$ cat src/rtl/vga_timing_prog.sv
// Runtime-programmable VGA raster timing generator with a shadowed mode register
// set that is only applied at the frame boundary.
module vga_timing_prog #(
    parameter int unsigned W     = 12,
    parameter int unsigned H_VIS = 1024,
    parameter int unsigned H_SS  = 1032,
    parameter int unsigned H_SE  = 1176,
    parameter int unsigned H_TOT = 1344,
    parameter int unsigned V_VIS = 768,
    parameter int unsigned V_SS  = 771,
    parameter int unsigned V_SE  = 777,
    parameter int unsigned V_TOT = 806,
    parameter bit          H_POL = 1'b0,
    parameter bit          V_POL = 1'b0
) (
    input  logic         clk,
    input  logic         rst_n,
    input  logic         cfg_wr,
    input  logic [W-1:0] cfg_h_vis,
    input  logic [W-1:0] cfg_h_ss,
    input  logic [W-1:0] cfg_h_se,
    input  logic [W-1:0] cfg_h_tot,
    input  logic [W-1:0] cfg_v_vis,
    input  logic [W-1:0] cfg_v_ss,
    input  logic [W-1:0] cfg_v_se,
    input  logic [W-1:0] cfg_v_tot,
    input  logic         cfg_hpol,
    input  logic         cfg_vpol,
    output logic         cfg_pending,
    output logic         cfg_err,
    output logic [W-1:0] hdata,
    output logic [W-1:0] vdata,
    output logic         hsync,
    output logic         vsync,
    output logic         de,
    output logic         line_start,
    output logic         frame_start
);

    typedef struct packed {
        logic [W-1:0] hvis, hss, hse, htot;
        logic [W-1:0] vvis, vss, vse, vtot;
        logic         hpol, vpol;
    } mode_t;

    localparam logic [W-1:0] ONE = W'(1);
    localparam mode_t P_MODE = '{
        hvis: W'(H_VIS), hss: W'(H_SS), hse: W'(H_SE), htot: W'(H_TOT),
        vvis: W'(V_VIS), vss: W'(V_SS), vse: W'(V_SE), vtot: W'(V_TOT),
        hpol: H_POL, vpol: V_POL
    };

    mode_t        act, pend, cfg, act_nxt;
    logic [W-1:0] h_nxt, v_nxt;
    logic         started, wrap, cfg_ok;

    // hdata/vdata double as the raster counters; 'started' makes the first
    // edge after reset present (0,0) instead of advancing.
    always_comb begin
        cfg = '{
            hvis: cfg_h_vis, hss: cfg_h_ss, hse: cfg_h_se, htot: cfg_h_tot,
            vvis: cfg_v_vis, vss: cfg_v_ss, vse: cfg_v_se, vtot: cfg_v_tot,
            hpol: cfg_hpol, vpol: cfg_vpol
        };
        cfg_ok = (cfg.hvis != '0) && (cfg.hvis <= cfg.hss) && (cfg.hss < cfg.hse) &&
                 (cfg.hse <= cfg.htot) &&
                 (cfg.vvis != '0) && (cfg.vvis <= cfg.vss) && (cfg.vss < cfg.vse) &&
                 (cfg.vse <= cfg.vtot);

        wrap  = started && (hdata == act.htot - ONE) && (vdata == act.vtot - ONE);
        h_nxt = '0;
        v_nxt = '0;
        if (started) begin
            if (hdata == act.htot - ONE) begin
                v_nxt = (vdata == act.vtot - ONE) ? '0 : vdata + ONE;
            end else begin
                h_nxt = hdata + ONE;
                v_nxt = vdata;
            end
        end
        // Position (0,0) of a new frame is decoded with the incoming set
        act_nxt = (wrap && cfg_pending) ? pend : act;
    end

    always_ff @(posedge clk or negedge rst_n) begin
        if (!rst_n) begin
            act         <= P_MODE;
            pend        <= P_MODE;
            started     <= 1'b0;
            cfg_pending <= 1'b0;
            cfg_err     <= 1'b0;
            hdata       <= '0;
            vdata       <= '0;
            hsync       <= ~H_POL;
            vsync       <= ~V_POL;
            de          <= 1'b0;
            line_start  <= 1'b0;
            frame_start <= 1'b0;
        end else begin
            started     <= 1'b1;
            act         <= act_nxt;
            cfg_err     <= cfg_wr && !cfg_ok;
            if (cfg_wr && cfg_ok) begin
                pend        <= cfg;
                cfg_pending <= 1'b1;
            end else if (wrap) begin
                cfg_pending <= 1'b0;
            end
            hdata       <= h_nxt;
            vdata       <= v_nxt;
            de          <= (h_nxt < act_nxt.hvis) && (v_nxt < act_nxt.vvis);
            hsync       <= ((h_nxt >= act_nxt.hss) && (h_nxt < act_nxt.hse)) ?
                           act_nxt.hpol : ~act_nxt.hpol;
            vsync       <= ((v_nxt >= act_nxt.vss) && (v_nxt < act_nxt.vse)) ?
                           act_nxt.vpol : ~act_nxt.vpol;
            line_start  <= (h_nxt == '0);
            frame_start <= (h_nxt == '0) && (v_nxt == '0);
        end
    end

endmodule

$ cat config.mk
export PLATFORM = asap7
export DESIGN_NAME = vga_timing_prog
export DESIGN_NICKNAME = d
export VERILOG_FILES = /design/src/rtl/vga_timing_prog.sv
export SDC_FILE = /design/constraint.sdc
export NUM_CORES = 1
export LEC_CHECK = 0
export BUFFER_PORTS_ARGS = -buffer_cell BUFx4_ASAP7_75t_R
export CAP_MARGIN = 20
export CELL_PAD_IN_SITES_DETAIL_PLACEMENT = 0
export CELL_PAD_IN_SITES_GLOBAL_PLACEMENT = 1
export CORE_AREA = 2 2 30.2 30.4
export CORNER = BC
export CTS_BUF_LIST = BUFx4_ASAP7_75t_R
export DETAILED_ROUTE_END_ITERATION = 12
export DIE_AREA = 0 0 32.2 32.4
export GPL_TIMING_DRIVEN = 0
export PLACE_DENSITY_LB_ADDON = 0.1
export SETUP_SLACK_MARGIN = 2.0
export SLEW_MARGIN = 20
export SYNTH_ARGS = -nofsm -noshare
export SYNTH_HDL_FRONTEND = slang
export SYNTH_SLANG_ARGS = --single-unit
export TNS_END_PERCENT = 1
$ cat constraint.sdc
# times in ps, capacitances in fF
create_clock -name clk -period 740 [get_ports clk]
set_clock_uncertainty 20 [all_clocks]
set_input_delay 74 -clock clk [delete_from_list [all_inputs] [get_ports clk]]
set_output_delay 74 -clock clk [all_outputs]
set_load 1 [all_outputs]
$ cat asap7_excerpts/config.mk
# Excerpt of asap7/config.mk
# A value set with ?= is a default, which the design's own settings replace.
export DONT_USE_CELLS          = *x1p*_ASAP7* *xp*_ASAP7*
export DONT_USE_CELLS          += SDF* ICG*
export PLACE_DENSITY ?= 0.60
export MIN_ROUTING_LAYER       ?= M2
export MIN_CLK_ROUTING_LAYER   ?= M4
export MAX_ROUTING_LAYER       ?= M7
$ cat asap7_excerpts/tech.lef
# Excerpt of asap7/lef/asap7_tech_1x_201209.lef
LAYER M2
  TYPE ROUTING ;
  DIRECTION HORIZONTAL ;
  WIDTH 0.018 ;
  PITCH 0.045 0.036 ;
END M2
LAYER M3
  TYPE ROUTING ;
  DIRECTION VERTICAL ;
  PITCH 0.036 ;
  WIDTH 0.018 ;
END M3
LAYER M4
  TYPE ROUTING ;
  DIRECTION HORIZONTAL ;
  PITCH 0.048 ;
  WIDTH 0.024 ;
END M4
LAYER M5
  TYPE ROUTING ;
  DIRECTION VERTICAL ;
  PITCH 0.048 ;
  WIDTH 0.024 ;
END M5
LAYER M6
  TYPE ROUTING ;
  DIRECTION HORIZONTAL ;
  PITCH 0.064 ;
  WIDTH 0.032 ;
END M6
LAYER M7
  TYPE ROUTING ;
  DIRECTION VERTICAL ;
  PITCH 0.064 ;
  WIDTH 0.032 ;
  TYPE ROUTING ;
  DIRECTION VERTICAL ;
END M7
# Excerpt of asap7/lef/asap7sc7p5t_28_R_1x_220121a.lef
SITE asap7sc7p5t
  CLASS CORE ;
  SIZE 0.054 BY 0.270 ;
END asap7sc7p5t
$ cat asap7_excerpts/setRC.tcl
# Excerpt of asap7/setRC.tcl
# kohm/um and fF/um, for estimates until the routed wires are extracted.
set_layer_rc -layer M2 -resistance 4.62311E-02 -capacitance 1.84542E-01
set_layer_rc -layer M3 -resistance 3.63251E-02 -capacitance 1.53955E-01
set_layer_rc -layer M4 -resistance 2.03083E-02 -capacitance 1.89434E-01
set_layer_rc -layer M5 -resistance 1.93005E-02 -capacitance 1.71593E-01
set_layer_rc -layer M6 -resistance 1.18619E-02 -capacitance 1.76146E-01
set_layer_rc -layer M7 -resistance 1.25311E-02 -capacitance 1.47030E-01
set_wire_rc -signal -resistance 3.23151E-02 -capacitance 1.73323E-01
set_wire_rc -clock -resistance 5.13971E-02 -capacitance 1.44549E-01
$ cat asap7_excerpts/cells.lib
/* An excerpt, not the whole library; the values are those that the flow read. It holds, for a
   selection of cell families, the type with the most total area after synthesis of run 1. It also
   covers part of the worst setup path after synthesis of run 1. Delay tables are given for some
   arcs of that path, cut to the rows and columns near its slews and loads. The other tables are
   samples, cut to their first index points. Units and nominal conditions, the same in each file,
   are given once. Everything else is left out. */
/* asap7/lib/NLDM/asap7sc7p5t_AO_RVT_FF_nldm_211120.lib.gz */
library (asap7sc7p5t_AO_RVT_FF_nldm_211120) {
  delay_model : table_lookup;
  capacitive_load_unit (1,ff);
  leakage_power_unit : "1pW";
  time_unit : "1ps";
  voltage_unit : "1V";
  nom_temperature : 0;
  nom_voltage : 0.77;
  operating_conditions (PVT_0P77V_0C) {
    process : 1;
    temperature : 0;
    voltage : 0.77;
  }
  lu_table_template (delay_template_7x7_x1) {
    variable_1 : input_net_transition;
    variable_2 : total_output_net_capacitance;
  }
  cell (AOI21x1_ASAP7_75t_R) {
    area : 0.11664;
    pin (Y) {
      direction : output;
      function : "(!A1 * !B) + (!A2 * !B)";
      timing () {
        related_pin : "A1";
        timing_sense : negative_unate;
        timing_type : combinational;
        cell_fall (delay_template_7x7_x1) {
          index_1 ("5, 10, 20, 40");
          index_2 ("0.36, 0.72, 1.44");
          values ( \
            "5.51302, 6.27538, 7.81533", \
            "6.77372, 7.69023, 9.24866", \
            "8.44254, 9.59539, 11.6772", \
            "10.4824, 11.9973, 14.7353" \
          );
        }
      }
    }
    pin (A1) {
      direction : input;
      capacitance : 1.23979;
    }
    pin (A2) {
      direction : input;
      capacitance : 1.08977;
    }
    pin (B) {
      direction : input;
      capacitance : 1.24162;
    }
  }
}
/* asap7/lib/NLDM/asap7sc7p5t_INVBUF_RVT_FF_nldm_220122.lib.gz */
library (asap7sc7p5t_INVBUF_RVT_FF_nldm_211120) {
  lu_table_template (delay_template_7x7_x1) {
    variable_1 : input_net_transition;
    variable_2 : total_output_net_capacitance;
  }
  cell (BUFx6f_ASAP7_75t_R) {
    area : 0.1458;
    pin (Y) {
      direction : output;
      function : "A";
      timing () {
        related_pin : "A";
        timing_sense : positive_unate;
        timing_type : combinational;
        cell_fall (delay_template_7x7_x1) {
          index_1 ("10, 20, 40");
          index_2 ("5.76, 11.52");
          values ( \
            "14.9841, 17.745", \
            "18.0847, 20.795", \
            "22.59, 25.426" \
          );
        }
      }
    }
    pin (A) {
      direction : input;
      capacitance : 1.33316;
    }
  }
}
/* asap7/lib/NLDM/asap7sc7p5t_OA_RVT_FF_nldm_211120.lib.gz */
library (asap7sc7p5t_OA_RVT_FF_nldm_211120) {
  power_lut_template (power_template_7x7_x1) {
    variable_1 : input_transition_time;
    variable_2 : total_output_net_capacitance;
  }
  cell (OA21x2_ASAP7_75t_R) {
    area : 0.10206;
    leakage_power () {
      value : 118.393;
    }
    pin (Y) {
      direction : output;
      function : "(A1 * B) + (A2 * B)";
      internal_power () {
        related_pin : "B";
        when : "(!A1 * A2)";
        rise_power (power_template_7x7_x1) {
          index_1 ("5, 10");
          index_2 ("1.44, 2.88, 5.76");
          values ( \
            "0.2211, 0.231332, 0.242734", \
            "0.215092, 0.224645, 0.236653" \
          );
        }
      }
    }
    pin (A1) {
      direction : input;
      capacitance : 0.618357;
    }
    pin (A2) {
      direction : input;
      capacitance : 0.64849;
    }
    pin (B) {
      direction : input;
      capacitance : 0.636321;
    }
  }
}
/* asap7/lib/NLDM/asap7sc7p5t_SIMPLE_RVT_FF_nldm_211120.lib.gz */
library (asap7sc7p5t_SIMPLE_RVT_FF_nldm_250407) {
  lu_table_template (delay_template_7x7) {
    variable_1 : input_net_transition;
    variable_2 : total_output_net_capacitance;
  }
  cell (AND2x2_ASAP7_75t_R) {
    area : 0.08748;
    cell_leakage_power : 91.3895;
    leakage_power () {
      value : 91.3895;
    }
    pin (Y) {
      direction : output;
      function : "(A * B)";
      timing () {
        related_pin : "B";
        timing_sense : positive_unate;
        timing_type : combinational;
        cell_fall (delay_template_7x7) {
          index_1 ("5, 10");
          index_2 ("1.44, 2.88, 5.76");
          values ( \
            "13.9294, 16.1726, 19.993", \
            "15.5715, 17.8149, 21.6388" \
          );
        }
      }
    }
    pin (A) {
      direction : input;
      capacitance : 0.565527;
    }
    pin (B) {
      direction : input;
      capacitance : 0.577011;
    }
  }
  cell (NAND2x1_ASAP7_75t_R) {
    area : 0.08748;
    cell_leakage_power : 73.0228;
    leakage_power () {
      value : 73.0228;
    }
    pin (Y) {
      direction : output;
      function : "(!A) + (!B)";
    }
    pin (A) {
      direction : input;
      capacitance : 1.07898;
    }
    pin (B) {
      direction : input;
      capacitance : 1.08055;
    }
  }
  cell (OR4x1_ASAP7_75t_R) {
    area : 0.10206;
    pin (Y) {
      direction : output;
      function : "(A) + (B) + (C) + (D)";
      timing () {
        related_pin : "D";
        timing_sense : positive_unate;
        timing_type : combinational;
        cell_fall (delay_template_7x7) {
          index_1 ("5, 10");
          index_2 ("0.72, 1.44");
          values ( \
            "25.4774, 28.3551", \
            "26.2724, 29.148" \
          );
        }
      }
    }
    pin (A) {
      direction : input;
      capacitance : 0.65693;
    }
    pin (B) {
      direction : input;
      capacitance : 0.613645;
    }
    pin (C) {
      direction : input;
      capacitance : 0.612334;
    }
    pin (D) {
      direction : input;
      capacitance : 0.630443;
    }
  }
  cell (XNOR2x2_ASAP7_75t_R) {
    area : 0.16038;
    cell_leakage_power : 154.365;
    leakage_power () {
      value : 154.365;
    }
    pin (Y) {
      direction : output;
      function : "(A * B) + (!A * !B)";
    }
    pin (A) {
      direction : input;
      capacitance : 1.08224;
    }
    pin (B) {
      direction : input;
      capacitance : 1.01434;
    }
  }
  cell (XOR2x2_ASAP7_75t_R) {
    area : 0.16038;
    pin (Y) {
      direction : output;
      function : "(A * !B) + (!A * B)";
      timing () {
        related_pin : "B";
        timing_sense : non_unate;
        timing_type : combinational;
        cell_rise (delay_template_7x7) {
          index_1 ("10, 20");
          index_2 ("1.44, 2.88");
          values ( \
            "25.3921, 28.0178", \
            "28.3523, 30.9757" \
          );
        }
      }
    }
    pin (A) {
      direction : input;
      capacitance : 0.995826;
    }
    pin (B) {
      direction : input;
      capacitance : 1.08174;
    }
  }
}
/* asap7/lib/NLDM/asap7sc7p5t_SEQ_RVT_FF_nldm_220123.lib */
library (asap7sc7p5t_SEQ_RVT_FF_nldm_220123) {
  lu_table_template (delay_template_7x7) {
    variable_1 : input_net_transition;
    variable_2 : total_output_net_capacitance;
  }
  power_lut_template (passive_power_template_7x1) {
    variable_1 : input_transition_time;
  }
  cell (DFFASRHQNx1_ASAP7_75t_R) {
    area : 0.37908;
    leakage_power () {
      value : 190.671;
    }
    pin (QN) {
      direction : output;
      function : "IQN";
      timing () {
        related_pin : "CLK";
        timing_sense : non_unate;
        timing_type : rising_edge;
        cell_rise (delay_template_7x7) {
          index_1 ("5, 10");
          index_2 ("2.88, 5.76");
          values ( \
            "46.3054, 55.9834", \
            "47.8334, 57.5094" \
          );
        }
      }
    }
    pin (CLK) {
      direction : input;
      capacitance : 0.503152;
      internal_power () {
        when : "(!D * !RESETN * !SETN * !QN)";
        rise_power (passive_power_template_7x1) {
          index_1 ("5, 10, 20");
          values ( \
            "0.3345, 0.32966, 0.324972" \
          );
        }
      }
    }
    pin (D) {
      direction : input;
      capacitance : 0.623429;
    }
    pin (RESETN) {
      direction : input;
      capacitance : 0.802909;
    }
    pin (SETN) {
      direction : input;
      capacitance : 1.16446;
    }
    ff (IQN,IQNN) {
      clear : "!SETN";
      clocked_on : "CLK";
      next_state : "!D";
      preset : "!RESETN";
    }
  }
}
=== Use of the excerpt's cells after synthesis of run 1 ===
{| class="wikitable"
|+ Cells by type
! library cell !! number !! area (um^2)
|-
| DFFASRHQNx1 || 228 || 86.430
|-
| OA21x2 || 124 || 12.655
|-
| NAND2x1 || 124 || 10.848
|-
| XNOR2x2 || 62 || 9.944
|-
| AND2x2 || 100 || 8.748
|-
| AOI21x1 || 56 || 6.532
|-
| XOR2x2 || 25 || 4.010
|-
| OR4x1 || 27 || 2.756
|-
| BUFx6f || 4 || 0.583
|-
| types not in the excerpt (35) || 608 || 53.654
|-
| all cells || 1358 || 196.159
|}

=== Worst setup path after synthesis of run 1, arc by arc ===
No wires, ideal clock.

* Kind: register to register
* Launch clock arrival: 0.0 ps

{| class="wikitable"
|+ Arcs
! library cell !! timing arc !! transitions !! input transition (ps) !! fanout !! load capacitance (fF) !! arc delay (ps)
|-
| DFFASRHQNx1 || CLK to QN || rise to rise || 0.0 || 6 || 4.78 || 51.2
|-
| AND4x1 || B to Y || rise to rise || 38.3 || 3 || 2.60 || 33.0
|-
| BUFx6f || A to Y || rise to rise || 22.0 || 10 || 9.18 || 19.1
|-
| AOI21x1 || A1 to Y || rise to fall || 12.9 || 1 || 0.61 || 7.9
|-
| OR4x1 || C to Y || fall to fall || 11.9 || 1 || 0.61 || 25.8
|-
| AO21x2 || A1 to Y || fall to fall || 9.6 || 5 || 4.40 || 23.4
|-
| OR3x1 || C to Y || fall to fall || 15.3 || 1 || 1.33 || 23.7
|-
| BUFx6f || A to Y || fall to fall || 11.6 || 10 || 6.37 || 15.8
|-
| OR4x2 || C to Y || fall to fall || 8.9 || 7 || 4.79 || 38.6
|-
| BUFx6f || A to Y || fall to fall || 21.0 || 10 || 6.64 || 18.7
|-
| AND2x2 || B to Y || fall to fall || 9.4 || 1 || 0.64 || 14.1
|-
| AO21x2 || B to Y || fall to fall || 5.4 || 3 || 2.88 || 20.8
|-
| AND2x4 || A to Y || fall to fall || 11.8 || 3 || 2.37 || 16.2
|-
| OR5x1 || D to Y || fall to fall || 6.6 || 1 || 0.60 || 30.8
|-
| OA222x2 || B1 to Y || fall to fall || 10.7 || 2 || 1.20 || 22.7
|-
| OA211x2 || A2 to Y || fall to fall || 9.3 || 1 || 0.63 || 21.8
|-
| OR4x1 || D to Y || fall to fall || 9.2 || 1 || 1.08 || 27.6
|-
| XOR2x2 || B to Y || fall to rise || 11.8 || 1 || 0.62 || 24.4
|}

* Arrival: 435.5 ps
* Data required time: 705.3 ps
* Slack: 269.8 ps

==> results of run 1 <==
[worst max-delay path, stage by stage (launching register included)]
cell	delay (ps)
DFFASRHQNx1	53
AND4x2	41
AND5x1	35
XOR2x1	20
AO221x1	21
AND4x1	32
AND4x1	43
BUFx2	33
BUFx2	33
AO21x1	28
OAI21x1	9
OR5x1	31
OA222x2	25
OA211x2	23
OR4x1	31
XOR2x2	27
[cell usage after synthesis (12+ instances only)]
cell         instances
AOI21x1             56
XOR2x2              25
OR4x1               27
XNOR2x2             62
MAJx2               57
OR2x2               20
NAND2x1            124
DFFASRHQNx1        228
AND2x2             100
BUFx2               63
INVx1              180
OA21x2             124
AO21x1              73
NOR2x1              19
AND4x1              13
OA211x2             24
OR3x1               20
AND3x1              31
AO22x1              12
[power by group]
group          internal [mW]  switching, mW
clock network          0.219          0.191
registers              0.457         0.0651
logic                  0.162          0.113
[layout make-up]
cell class | count | area [sq um] | share of cell area [%]
Multi-Input combinational cell | 876 | 96.11 | 39.60
Sequential cell | 228 | 86.43 | 35.61
Timing Repair Buffer | 228 | 21.23 | 8.747
Tie cell | 229 | 10.02 | 4.127
Inverter | 180 | 7.873 | 3.244
Tap cell | 261 | 7.611 | 3.136
Clock buffer | 67 | 6.838 | 2.818
Buffer | 73 | 5.701 | 2.349
Clock inverter | 15 | 0.8748 | 0.3605
[metal layers]
metal / vias up / routed length, microns / GRT usage [%]
M4: 132 / 375 / 1.642
M7: - / 0 / 0
M6: 0 / 0 / 0
M2: 8613 / 2946 / 18.55
M5: 0 / 201 / 1.616
M3: 647 / 2778 / 13.11
M1: 5337 / - / -
[stage by stage]
step	setup slack, ps	power [mW]
2_1_floorplan	269.8	0.7162
3_3_place_gp	211.9	0.7972
3_5_place_dp	211.8	0.7969
6_report	211.2	1.208
5_1_grt	196.7	1.258
4_1_cts	209.1	1.220
[flip-flops by register name (all words and copies together) (netlist names), 12 cells and up]
name and count:
vdata 12, act 98, hdata 12, pend 98
[cell families (layout without fill, tap and decap cells)]
| group | count (synthesis) | in the layout | synth area share (%) |
|---|---|---|---|
| flip-flops | 228 | 228 | 44.06 |
| other | 1 | 229 | 0.02230 |
| adder cells (fa/ha/maj) | 57 | 57 | 3.813 |
| AO/OA/AOI/OAI | 345 | 345 | 19.75 |
| XOR/XNOR | 89 | 89 | 7.292 |
| AND/OR/NAND/NOR | 385 | 385 | 18.14 |
| buffers and inverters | 253 | 563 | 6.920 |
[cells in the final DEF, fill, tap and decap left out, types with 6 or more instances in the layout]
cell type | Yosys | final
OA211x2 | 24 | 24
OR3x1 | 20 | 20
AND4x1 | 13 | 13
AND3x1 | 31 | 31
AOI21x1 | 56 | 56
OR5x1 | 9 | 9
BUFx4 | 0 | 196
NOR2x1 | 19 | 19
AO21x1 | 73 | 73
AO22x1 | 12 | 12
AND2x2 | 100 | 100
OA21x2 | 124 | 124
DFFASRHQNx1 | 228 | 228
XNOR2x2 | 62 | 62
AND5x1 | 10 | 10
OR2x2 | 20 | 20
OR4x1 | 27 | 27
INVx1 | 180 | 180
BUFx2 | 63 | 158
BUFx3 | 6 | 6
AO221x1 | 7 | 7
INVx2 | 0 | 15
MAJx2 | 57 | 57
NAND2x1 | 124 | 124
XOR2x2 | 25 | 25
TIEHIx1 | 1 | 229
OAI21x1 | 11 | 11
[worst min-delay path by stage]
stage,from,end,slack (ps),depth (start not counted)
floorplan,act[30],act[30],17,1
global placement,act[30],act[30],19,1
detailed placement,act[30],act[30],19,1
CTS,cfg_h_se[4],pend[66],0.3,2
global route,cfg_h_se[8],pend[70],0.2,2
finish,cfg_h_se[8],pend[70],8,2
==> qor.yml, run 1 <==
track_usage_pct: 7.140
synth.avg_cell_area_sq_um: 0.1444
utilization_pct: 30.72
finish.net_count: 1962
clockRootBuffer: "BUFx4"
area_growth_pct: 23.72
grt_max_degree: 85
r2r-end: "vsync"
endpoint_kind: "flip-flop"
fin_cells: 2157
chipWidth_microns: 32.20
ys_async_sr_fraction_pct: 100.0
ys_ff_latch: 228
cellPowerDensity_mw_per_mm2: 4977
drc: 0
cts.sinks: 228
layout-drive-gt1-share_pct: 43.30
final_cell_area_sq_um: 242.7
num_rows: 104
gp_congestion: 0.5572
grt_remaining_overflow: 0
place_hpwl_mm: 4.828
place_inst: 1980
cts_setup_buffers: 0
maxCapViolations: 0
cts_tree: "done"
rsz0062_at_grt: "false"
period_share_pct: 71.45
rrSetupSlack_ps: 211
numCtsBuffers: 45
ys_types: 44
drt_iter0_markers: 303
hold_buffers: 92
endpoint: "vsync"
firstDrtPassIters: 4
first_global_vias: 13030
top_level_ports: 132
clkTransAtPathRegs_ps: 13
htreeDepth: 2
grt_pass1_wl_mm: 8.917
relSlewSlack_pct: 17.03
rr_startpoint: "act[2]"
status: "complete, no violations"
yosysTopAreaCell: "DFFASRHQNx1"
ir_drop_uv: 1015
n_antenna_cell: 0
maxSlewViolCount: 0
fillerInstances: 3886
timing.critical_path.from: "act[2]"
critPathRequiredTime_ps: 781
start_util_pct: 24.83
io_buffer_count: 130
ant_nets: 0
die_h_microns: 32.40
wl_per_cell_microns: 2.922
cts_buffer_depth: 3
yosys_most_used_dff: "DFFASRHQNx1"
tightest_slew_ps: 265.5
drt-total-wl_mm: 6.302
critPathMaxFanout: 10
yosys-top-cells-area: "DFFASRHQNx1 (44%), OA21x2 (6.5%), NAND2x1 (5.5%), XNOR2x2 (5.1%), AND2x2 (4.5%)"
yosys_warnings: 1
fin_hold_ws_ps: 8.479
period_minus_slack_ps: 528.8
p_leak_nw: 140.3
rr_worst_depth: 15
via_count: 14730
yosysSeqAreaShare_pct: 44.06
ctsResizeCount: 0
critPathLaunchType: "flip-flop"
critical_path_arrival_ps: 570
fin_tns_setup_ps: 0
clock.fmax_mhz: 1891
finalSetupViolations: 0
path_class: "reg -> reg"
clk_latency_ps: 75
hold_viol: 0
synth_area_sq_um: 196.2
yosys.area.top_type_share_pct: 44.06
die_area_sq_mm: 0.001043
place_area_sq_um: 228.0
hold_class: "in -> reg"
coreArea_sq_um: 790.0
vias_per_cell: 6.828
synthCells: 1358
(Power assumes the default switching activity.)
==> run 2: changes to the inputs <==
Clock period 740 ps to 450 ps, I/O delays scaled along.
==> run 2 against run 1 <==
  * The run now ends with setup timing unresolved
  * Sequential cell count did not move
  * Setup slack worse by 240 ps
  * Combinational power increased by 120%
  * Sequential power up 65%
==> qor.yml, run 2 (synthesized netlist as in run 1, its figures left out) <==
status: "complete, but fails checks"
violations: "setup timing"
hold_start: "cfg_v_se[4]"
top_level_ports: 132  # unchanged
finalSetupViolations: 3  # +3
gp_congestion: 0.5584  # +0.22%
critPathMaxFanout: 7  # -3
n_antenna_cell: 0  # unchanged
fillerInstances: 4041  # +4.0%
hold-path-cell-count: 5  # +3
maxSlewViolCount: 0  # unchanged
m2_length_mm: 2.930  # -0.54%
num_rows: 104  # unchanged
period_share_pct: 106.8  # +35 points
grt_pass1_wl_mm: 9.200  # +3.2%
min_to: "pend[18]"
period_minus_slack_ps: 480.6  # -48.18 ps
wl_m3_mm: 2.909  # +4.7%
drc: 0  # unchanged
htreeDepth: 2  # unchanged
final_cell_mix: "BUFx2 (346), TIEHIx1 (229), DFFASRHQNx1 (228)"
multi_input_area_sq_um: 96.69  # +0.61%
grt_remaining_overflow: 0  # unchanged
drt-total-wl_mm: 6.420  # +1.9%
hold_viol: 0  # unchanged
place_hpwl_mm: 4.820  # -0.16%
clock.fmax_mhz: 2081  # +10%
firstDrtPassIters: 4  # unchanged
numCtsBuffers: 44  # -2.2%
critical_path_arrival_ps: 519  # -51 ps
grt_max_degree: 86  # +1.2%
rrSetupSlack_ps: -31  # -242 ps
chipWidth_microns: 32.20  # unchanged
start_util_pct: 24.83  # unchanged
endpoint_kind: "flip-flop"
layout-drive-gt1-share_pct: 50.30  # +7.0 points
rr_startpoint: "act[53]"
die_h_microns: 32.40  # unchanged
vias_per_cell: 6.583  # -3.6%
clk_latency_ps: 74  # about the same
drt_iter0_markers: 255  # -16%
path_class: "reg -> reg"
tightest_slew_ps: 275.3  # +9.848 ps
utilization_pct: 33.28  # +2.6 points
wl_per_cell_microns: 2.675  # -8.4%
ant_nets: 0  # unchanged
coreArea_sq_um: 790.0  # unchanged
r2r-end: "vsync"
via_count: 15800  # +7.3%
top_regs: "act (98), pend (98)"
clkTransAtPathRegs_ps: 13  # about the same
critPathLaunchType: "flip-flop"
first_global_vias: 14160  # +8.7%
maxCapViolations: 0  # unchanged
cts_tree: "done"
finish.net_count: 2212  # +13%
fin_tns_setup_ps: -89.63  # -89.63 ps
relSlewSlack_pct: 13.95  # -3.1 points
setup_ws_ps: -30.58  # -241.8 ps
cts_buffer_depth: 3  # unchanged
hold_class: "in -> reg"
p_total_mw: 2.108  # +75%
cts.sinks: 228  # unchanged
ir_drop_uv: 1835  # +81%
rsz0062_at_grt: "true"
io_buffer_count: 130  # unchanged
wl_m4_microns: 372  # -0.80%
track_usage_pct: 7.285  # +0.15 points
rr_worst_depth: 19  # +4
critPathRequiredTime_ps: 488  # -293 ps
p_leak_nw: 161.6  # +15%
layout_commonest_cell: "BUFx2"
die_area_sq_mm: 0.001043  # unchanged
final-seq-area_sq_um: 86.43  # unchanged
area_growth_pct: 34.05
clockRootBuffer: "BUFx4"
cellPowerDensity_mw_per_mm2: 8017  # +61%
==> run 2: cell types whose count changed in the layout (fill, tap and decap cells not counted), sizes merged <==
cell and delta:
INV -7, BUF +250
==> run 2: metal layers <==
layer / global-route usage, % / vias to the layer above / part of all wire, %
M7: 0 / - / 0
M1: - / 5831 / -
M2: 18.56 / 9214 / 46
M4: 1.576 / 145 / 5.8
M5: 1.810 / 2 / 3.2
M6: 0 / 2 / 0
M3: 13.65 / 604 / 45
==> run 2: power breakdown <==
group	internal [mW]	leakage (nW)	total [mW]	switching, mW
Sequential	0.752	25.4	0.860	0.107
Clock	0.350	5.30	0.650	0.300
Combinational	0.376	131	0.598	0.223
==> run 2: how the worst max path moves through the flow <==
| stage | start | to | slack (ps) |
|---|---|---|---|
| CTS | act[53] | hsync | -30 |
| floorplan | act[51] | vsync | -8 |
| detailed placement | act[51] | de | -72 |
| global placement | act[51] | de | -70 |
| global route | act[53] | de | -38 |
| finish | act[53] | vsync | -31 |
==> run 2: repair_timing <==
action,in CTS,in global routing
cloned,1,0
setup endpoints to repair,31,14
resized for setup,45,3
endpoints found under the hold margin,229,3
pin swaps,12,15
setup buffers,33,13
hold buffers,299,3
==> run 2: critical path, stage by stage, from the launching register on <==
cell and delay (ps):
DFFASRHQNx1 47, BUFx3 18, XNOR2x2 21, XNOR2x2 24, AO221x1 23, AO211x2 24
OR3x1 25, BUFx6f 16, OR4x2 38, BUFx6f 18, BUFx12f 15, BUFx3 14
AND2x2 14, AOI21x1 15, INVx1 10, MAJx2 21, MAJx2 19, AO21x1 15
OR4x1 32, XOR2x2 27
==> run 2: area by class of cell <==
cell class	count	area share [%]
Tap cell	261	2.894
Clock inverter	8	0.1830
Timing Repair Buffer	482	15.46
Clock buffer	66	2.562
Sequential cell	228	32.87
Inverter	180	3.005
Buffer	70	2.440
Tie cell	229	3.809
Multi-Input combinational cell	876	36.77
==> run 2: metrics by stage <==
step,std cells,hold slack [ps],area (sq um),worst slack [ps]
after detailed placement,1980,19.07,228.3,-71.68
after CTS,2384,0.4352,261.4,-29.86
final,2400,7.093,263.0,-30.58
after global placement,1977,18.64,227.3,-70.49
after global routing,2400,0.02282,263.0,-37.83
after floorplan,1586,-0.7917,206.4,-8.389
==> run 3: changes to the inputs <==
--- a/config.mk
+++ b/config.mk
@@ -19,3 +19,2 @@
 export SETUP_SLACK_MARGIN = 2.0
-export SLEW_MARGIN = 20
 export SYNTH_ARGS = -nofsm -noshare
==> constraint.sdc (replaced) <==
# times in ps, capacitances in fF
create_clock -name clk -period 450 [get_ports clk]
set_clock_uncertainty 20 [all_clocks]
set_input_delay 22.5 -clock clk [delete_from_list [all_inputs] [get_ports clk]]
set_output_delay 22.5 -clock clk [all_outputs]
set_load 1 [all_outputs]
==> run 3 against run 2 <==
  * The flow still finishes with violations (setup timing)
  * Register-to-register slack improved by 2 ps
  * Largest cell class unchanged
  * Critical path depth decreased by 3
  * Sequential share of layout area decreased by 1.6 points
  * Via count increased by 4.7%
==> qor.yml, run 3 (synthesized netlist as in run 1, its figures left out) <==
grt_remaining_overflow: 0  # unchanged
die_h_microns: 32.40  # unchanged
maxCapViolations: 0  # unchanged
layout_commonest_cell: "BUFx2"
fin_tns_setup_ps: -81.56  # +8.076 ps
crit_chain: "AND4x2 -> AND3x1 -> XNOR2x2 -> AO21x2 -> OR4x1 -> BUFx6f -> OR3x1 -> AO221x1 -> BUFx3 -> XOR2x2 -> OAI21x1 -> OR5x1 -> OA222x2 -> OA211x2 -> OR4x1 -> XOR2x2"
area_growth_pct: 41.12
drc: 0  # unchanged
vias_per_cell: 6.370  # -3.2%
chipWidth_microns: 32.20  # unchanged
final_cell_mix: "BUFx2 (552), TIEHIx1 (229), DFFASRHQNx1 (228)"
start_util_pct: 24.83  # unchanged
clkTransAtPathRegs_ps: 13  # about the same
ir_drop_uv: 2150  # +17%
switchingPower_uw: 642.5  # +2.0%
wl_m3_mm: 3.021  # +3.9%
cts_tree: "done"
coreArea_sq_um: 790.0  # unchanged
critPathMaxFanout: 8  # +1
clockRootBuffer: "BUFx4"
pwr-share-clk_pct: 29.6  # -1.2 points
via_count: 16550  # +4.7%
finalSetupViolations: 3  # unchanged
rrSetupSlack_ps: -28  # +2 ps
die_area_sq_mm: 0.001043  # unchanged
clk_latency_ps: 75  # about the same
p_leak_nw: 169.0  # +4.6%
path_class: "reg -> reg"
drt-total-wl_mm: 6.597  # +2.8%
m2_length_mm: 2.914  # -0.55%
clock.fmax_mhz: 2091  # +0.48%
critPathRequiredTime_ps: 489  # about the same
critPathLaunchType: "flip-flop"
top_level_ports: 132  # unchanged
first_global_vias: 14830  # +4.7%
pwr-share-comb_pct: 30.4  # +2.0 points
hold_class: "in -> reg"
cp.buffers_inverters: 2  # -4
period_minus_slack_ps: 478.3  # -2.300 ps
violations: "setup timing"
slowest_stage: "DFFASRHQNx1"
tightest_slew_ps: 207.6  # -67.72 ps
track_usage_pct: 7.400  # +0.11 points
n_antenna_cell: 0  # unchanged
endpoint_kind: "flip-flop"
setup_ws_ps: -28.28  # +2.300 ps
seq_power_share_pct: 40.0  # -0.8 points
wl_per_cell_microns: 2.539  # -5.1%
hold_viol: 0  # unchanged
numCtsBuffers: 45  # +2.3%
place_area_sq_um: 228.3  # about the same
critical_path_arrival_ps: 518  # about the same
num_rows: 104  # unchanged
grt_max_degree: 86  # unchanged
rr_startpoint: "act[55]"
hold_start: "cfg_v_tot[6]"
p_int_mw: 1.505  # +1.8%
timing.critical_path.from: "act[55]"
rsz0062_at_grt: "true"
maxSlewViolCount: 0  # unchanged
ant_nets: 0  # unchanged
finish.net_count: 2413  # +9.1%
cellPowerDensity_mw_per_mm2: 7758  # -3.2%
grt_pass1_wl_mm: 9.368  # +1.8%
gp_congestion: 0.5584  # unchanged
pre_cts_slack_ps: -71.28  # +0.4013 ps
cts.sinks: 228  # unchanged
switching_share_pct: 29.92  # +0.048 points
layout-drive-gt1-share_pct: 54.51  # +4.2 points
place_hpwl_mm: 4.821  # about the same
period_share_pct: 106.3  # -0.51 points
cp_top_family: "simple AND/OR/NAND/NOR gates"
io_buffer_count: 130  # unchanged
relSlewSlack_pct: 35.12  # +21 points
cts_buffer_depth: 3  # unchanged
wl_m4_microns: 425  # +14%
top_regs: "act (98), pend (98)"
final_cell_area_sq_um: 276.8  # +5.3%
p_total_mw: 2.147  # +1.9%
htreeDepth: 2  # unchanged
firstDrtPassIters: 4  # unchanged
drt_iter0_markers: 287  # +13%
status: "complete, but fails checks"
crit_path_max_incr_delay_ps: 50  # +3 ps
run 3: cell types whose count changed in the layout (fill, tap and decap cells not counted), sizes merged:
| cell | previous run | this run |
|---|---|---|
| BUF | 618 | 815 |
| INV | 188 | 189 |
run 3: layer usage:
metal / vias to the layer above / global-route usage (%) / part of all wire (%)
M5: 0 / 1.943 / 3.6
M2: 9535 / 18.36 / 44
M6: 0 / 0 / 0
M1: 6231 / - / -
M3: 629 / 14.04 / 46
M4: 153 / 1.804 / 6.4
M7: - / 0 / 0
run 3: metrics by stage:
step	cells	utilization [%]	hold WS (ps)
final	2598	35.04	7.710
after global routing	2598	35.04	0.7124
after CTS	2504	34.10	-19.62
after detailed placement	1980	28.90	-3.387
after global placement	1977	28.77	18.64
after floorplan	1586	-	-23.29
run 3: what timing repair did:
action                                  CTS  global route
pin swaps                                11            11
resized for setup                        27            17
endpoints found under the setup margin   32            14
setup buffers                            32             8
hold buffers                            420            87
endpoints found under the hold margin   285            44
run 3: layout make-up:
| type | instances | area (sq um) |
|---|---|---|
| buffer | 72 | 6.430 |
| clock buffer | 63 | 6.430 |
| clock inverter | 9 | 0.5686 |
| fill | 3986 | 513.2 |
| inverter | 180 | 7.902 |
| multi-input combinational | 876 | 96.58 |
| sequential | 228 | 86.43 |
| tap | 261 | 7.611 |
| tie | 229 | 10.02 |
| timing repair buffer | 680 | 54.85 |
run 3: worst paths after layout:
| kind | endpoint | cells past startpoint |
|---|---|---|
| min | pend[8] | 7 |
| min reg2reg | act[52] | 1 |
| max in group asynchronous | act[26] | 9 |
| max reg2reg | vsync | 16 |
| min in group asynchronous | line_start | 8 |
| max | vsync | 16 |
run 3: power groups by stage:
stage	Sequential, mW	Combinational, mW	Clock [mW]
2_1_floorplan	0.845	0.333	0
3_3_place_gp	0.880	0.432	0
3_5_place_dp	0.875	0.438	0
4_1_cts	0.862	0.631	0.652
5_1_grt	0.870	0.686	0.683
6_report	0.859	0.653	0.635
run 3: tightest hold or removal path, cell delays in order:
cell and delay [ps]:
BUFx2 10, BUFx2 12, BUFx2 12, BUFx4 18, BUFx2 13, OA21x2 15, BUFx2 12
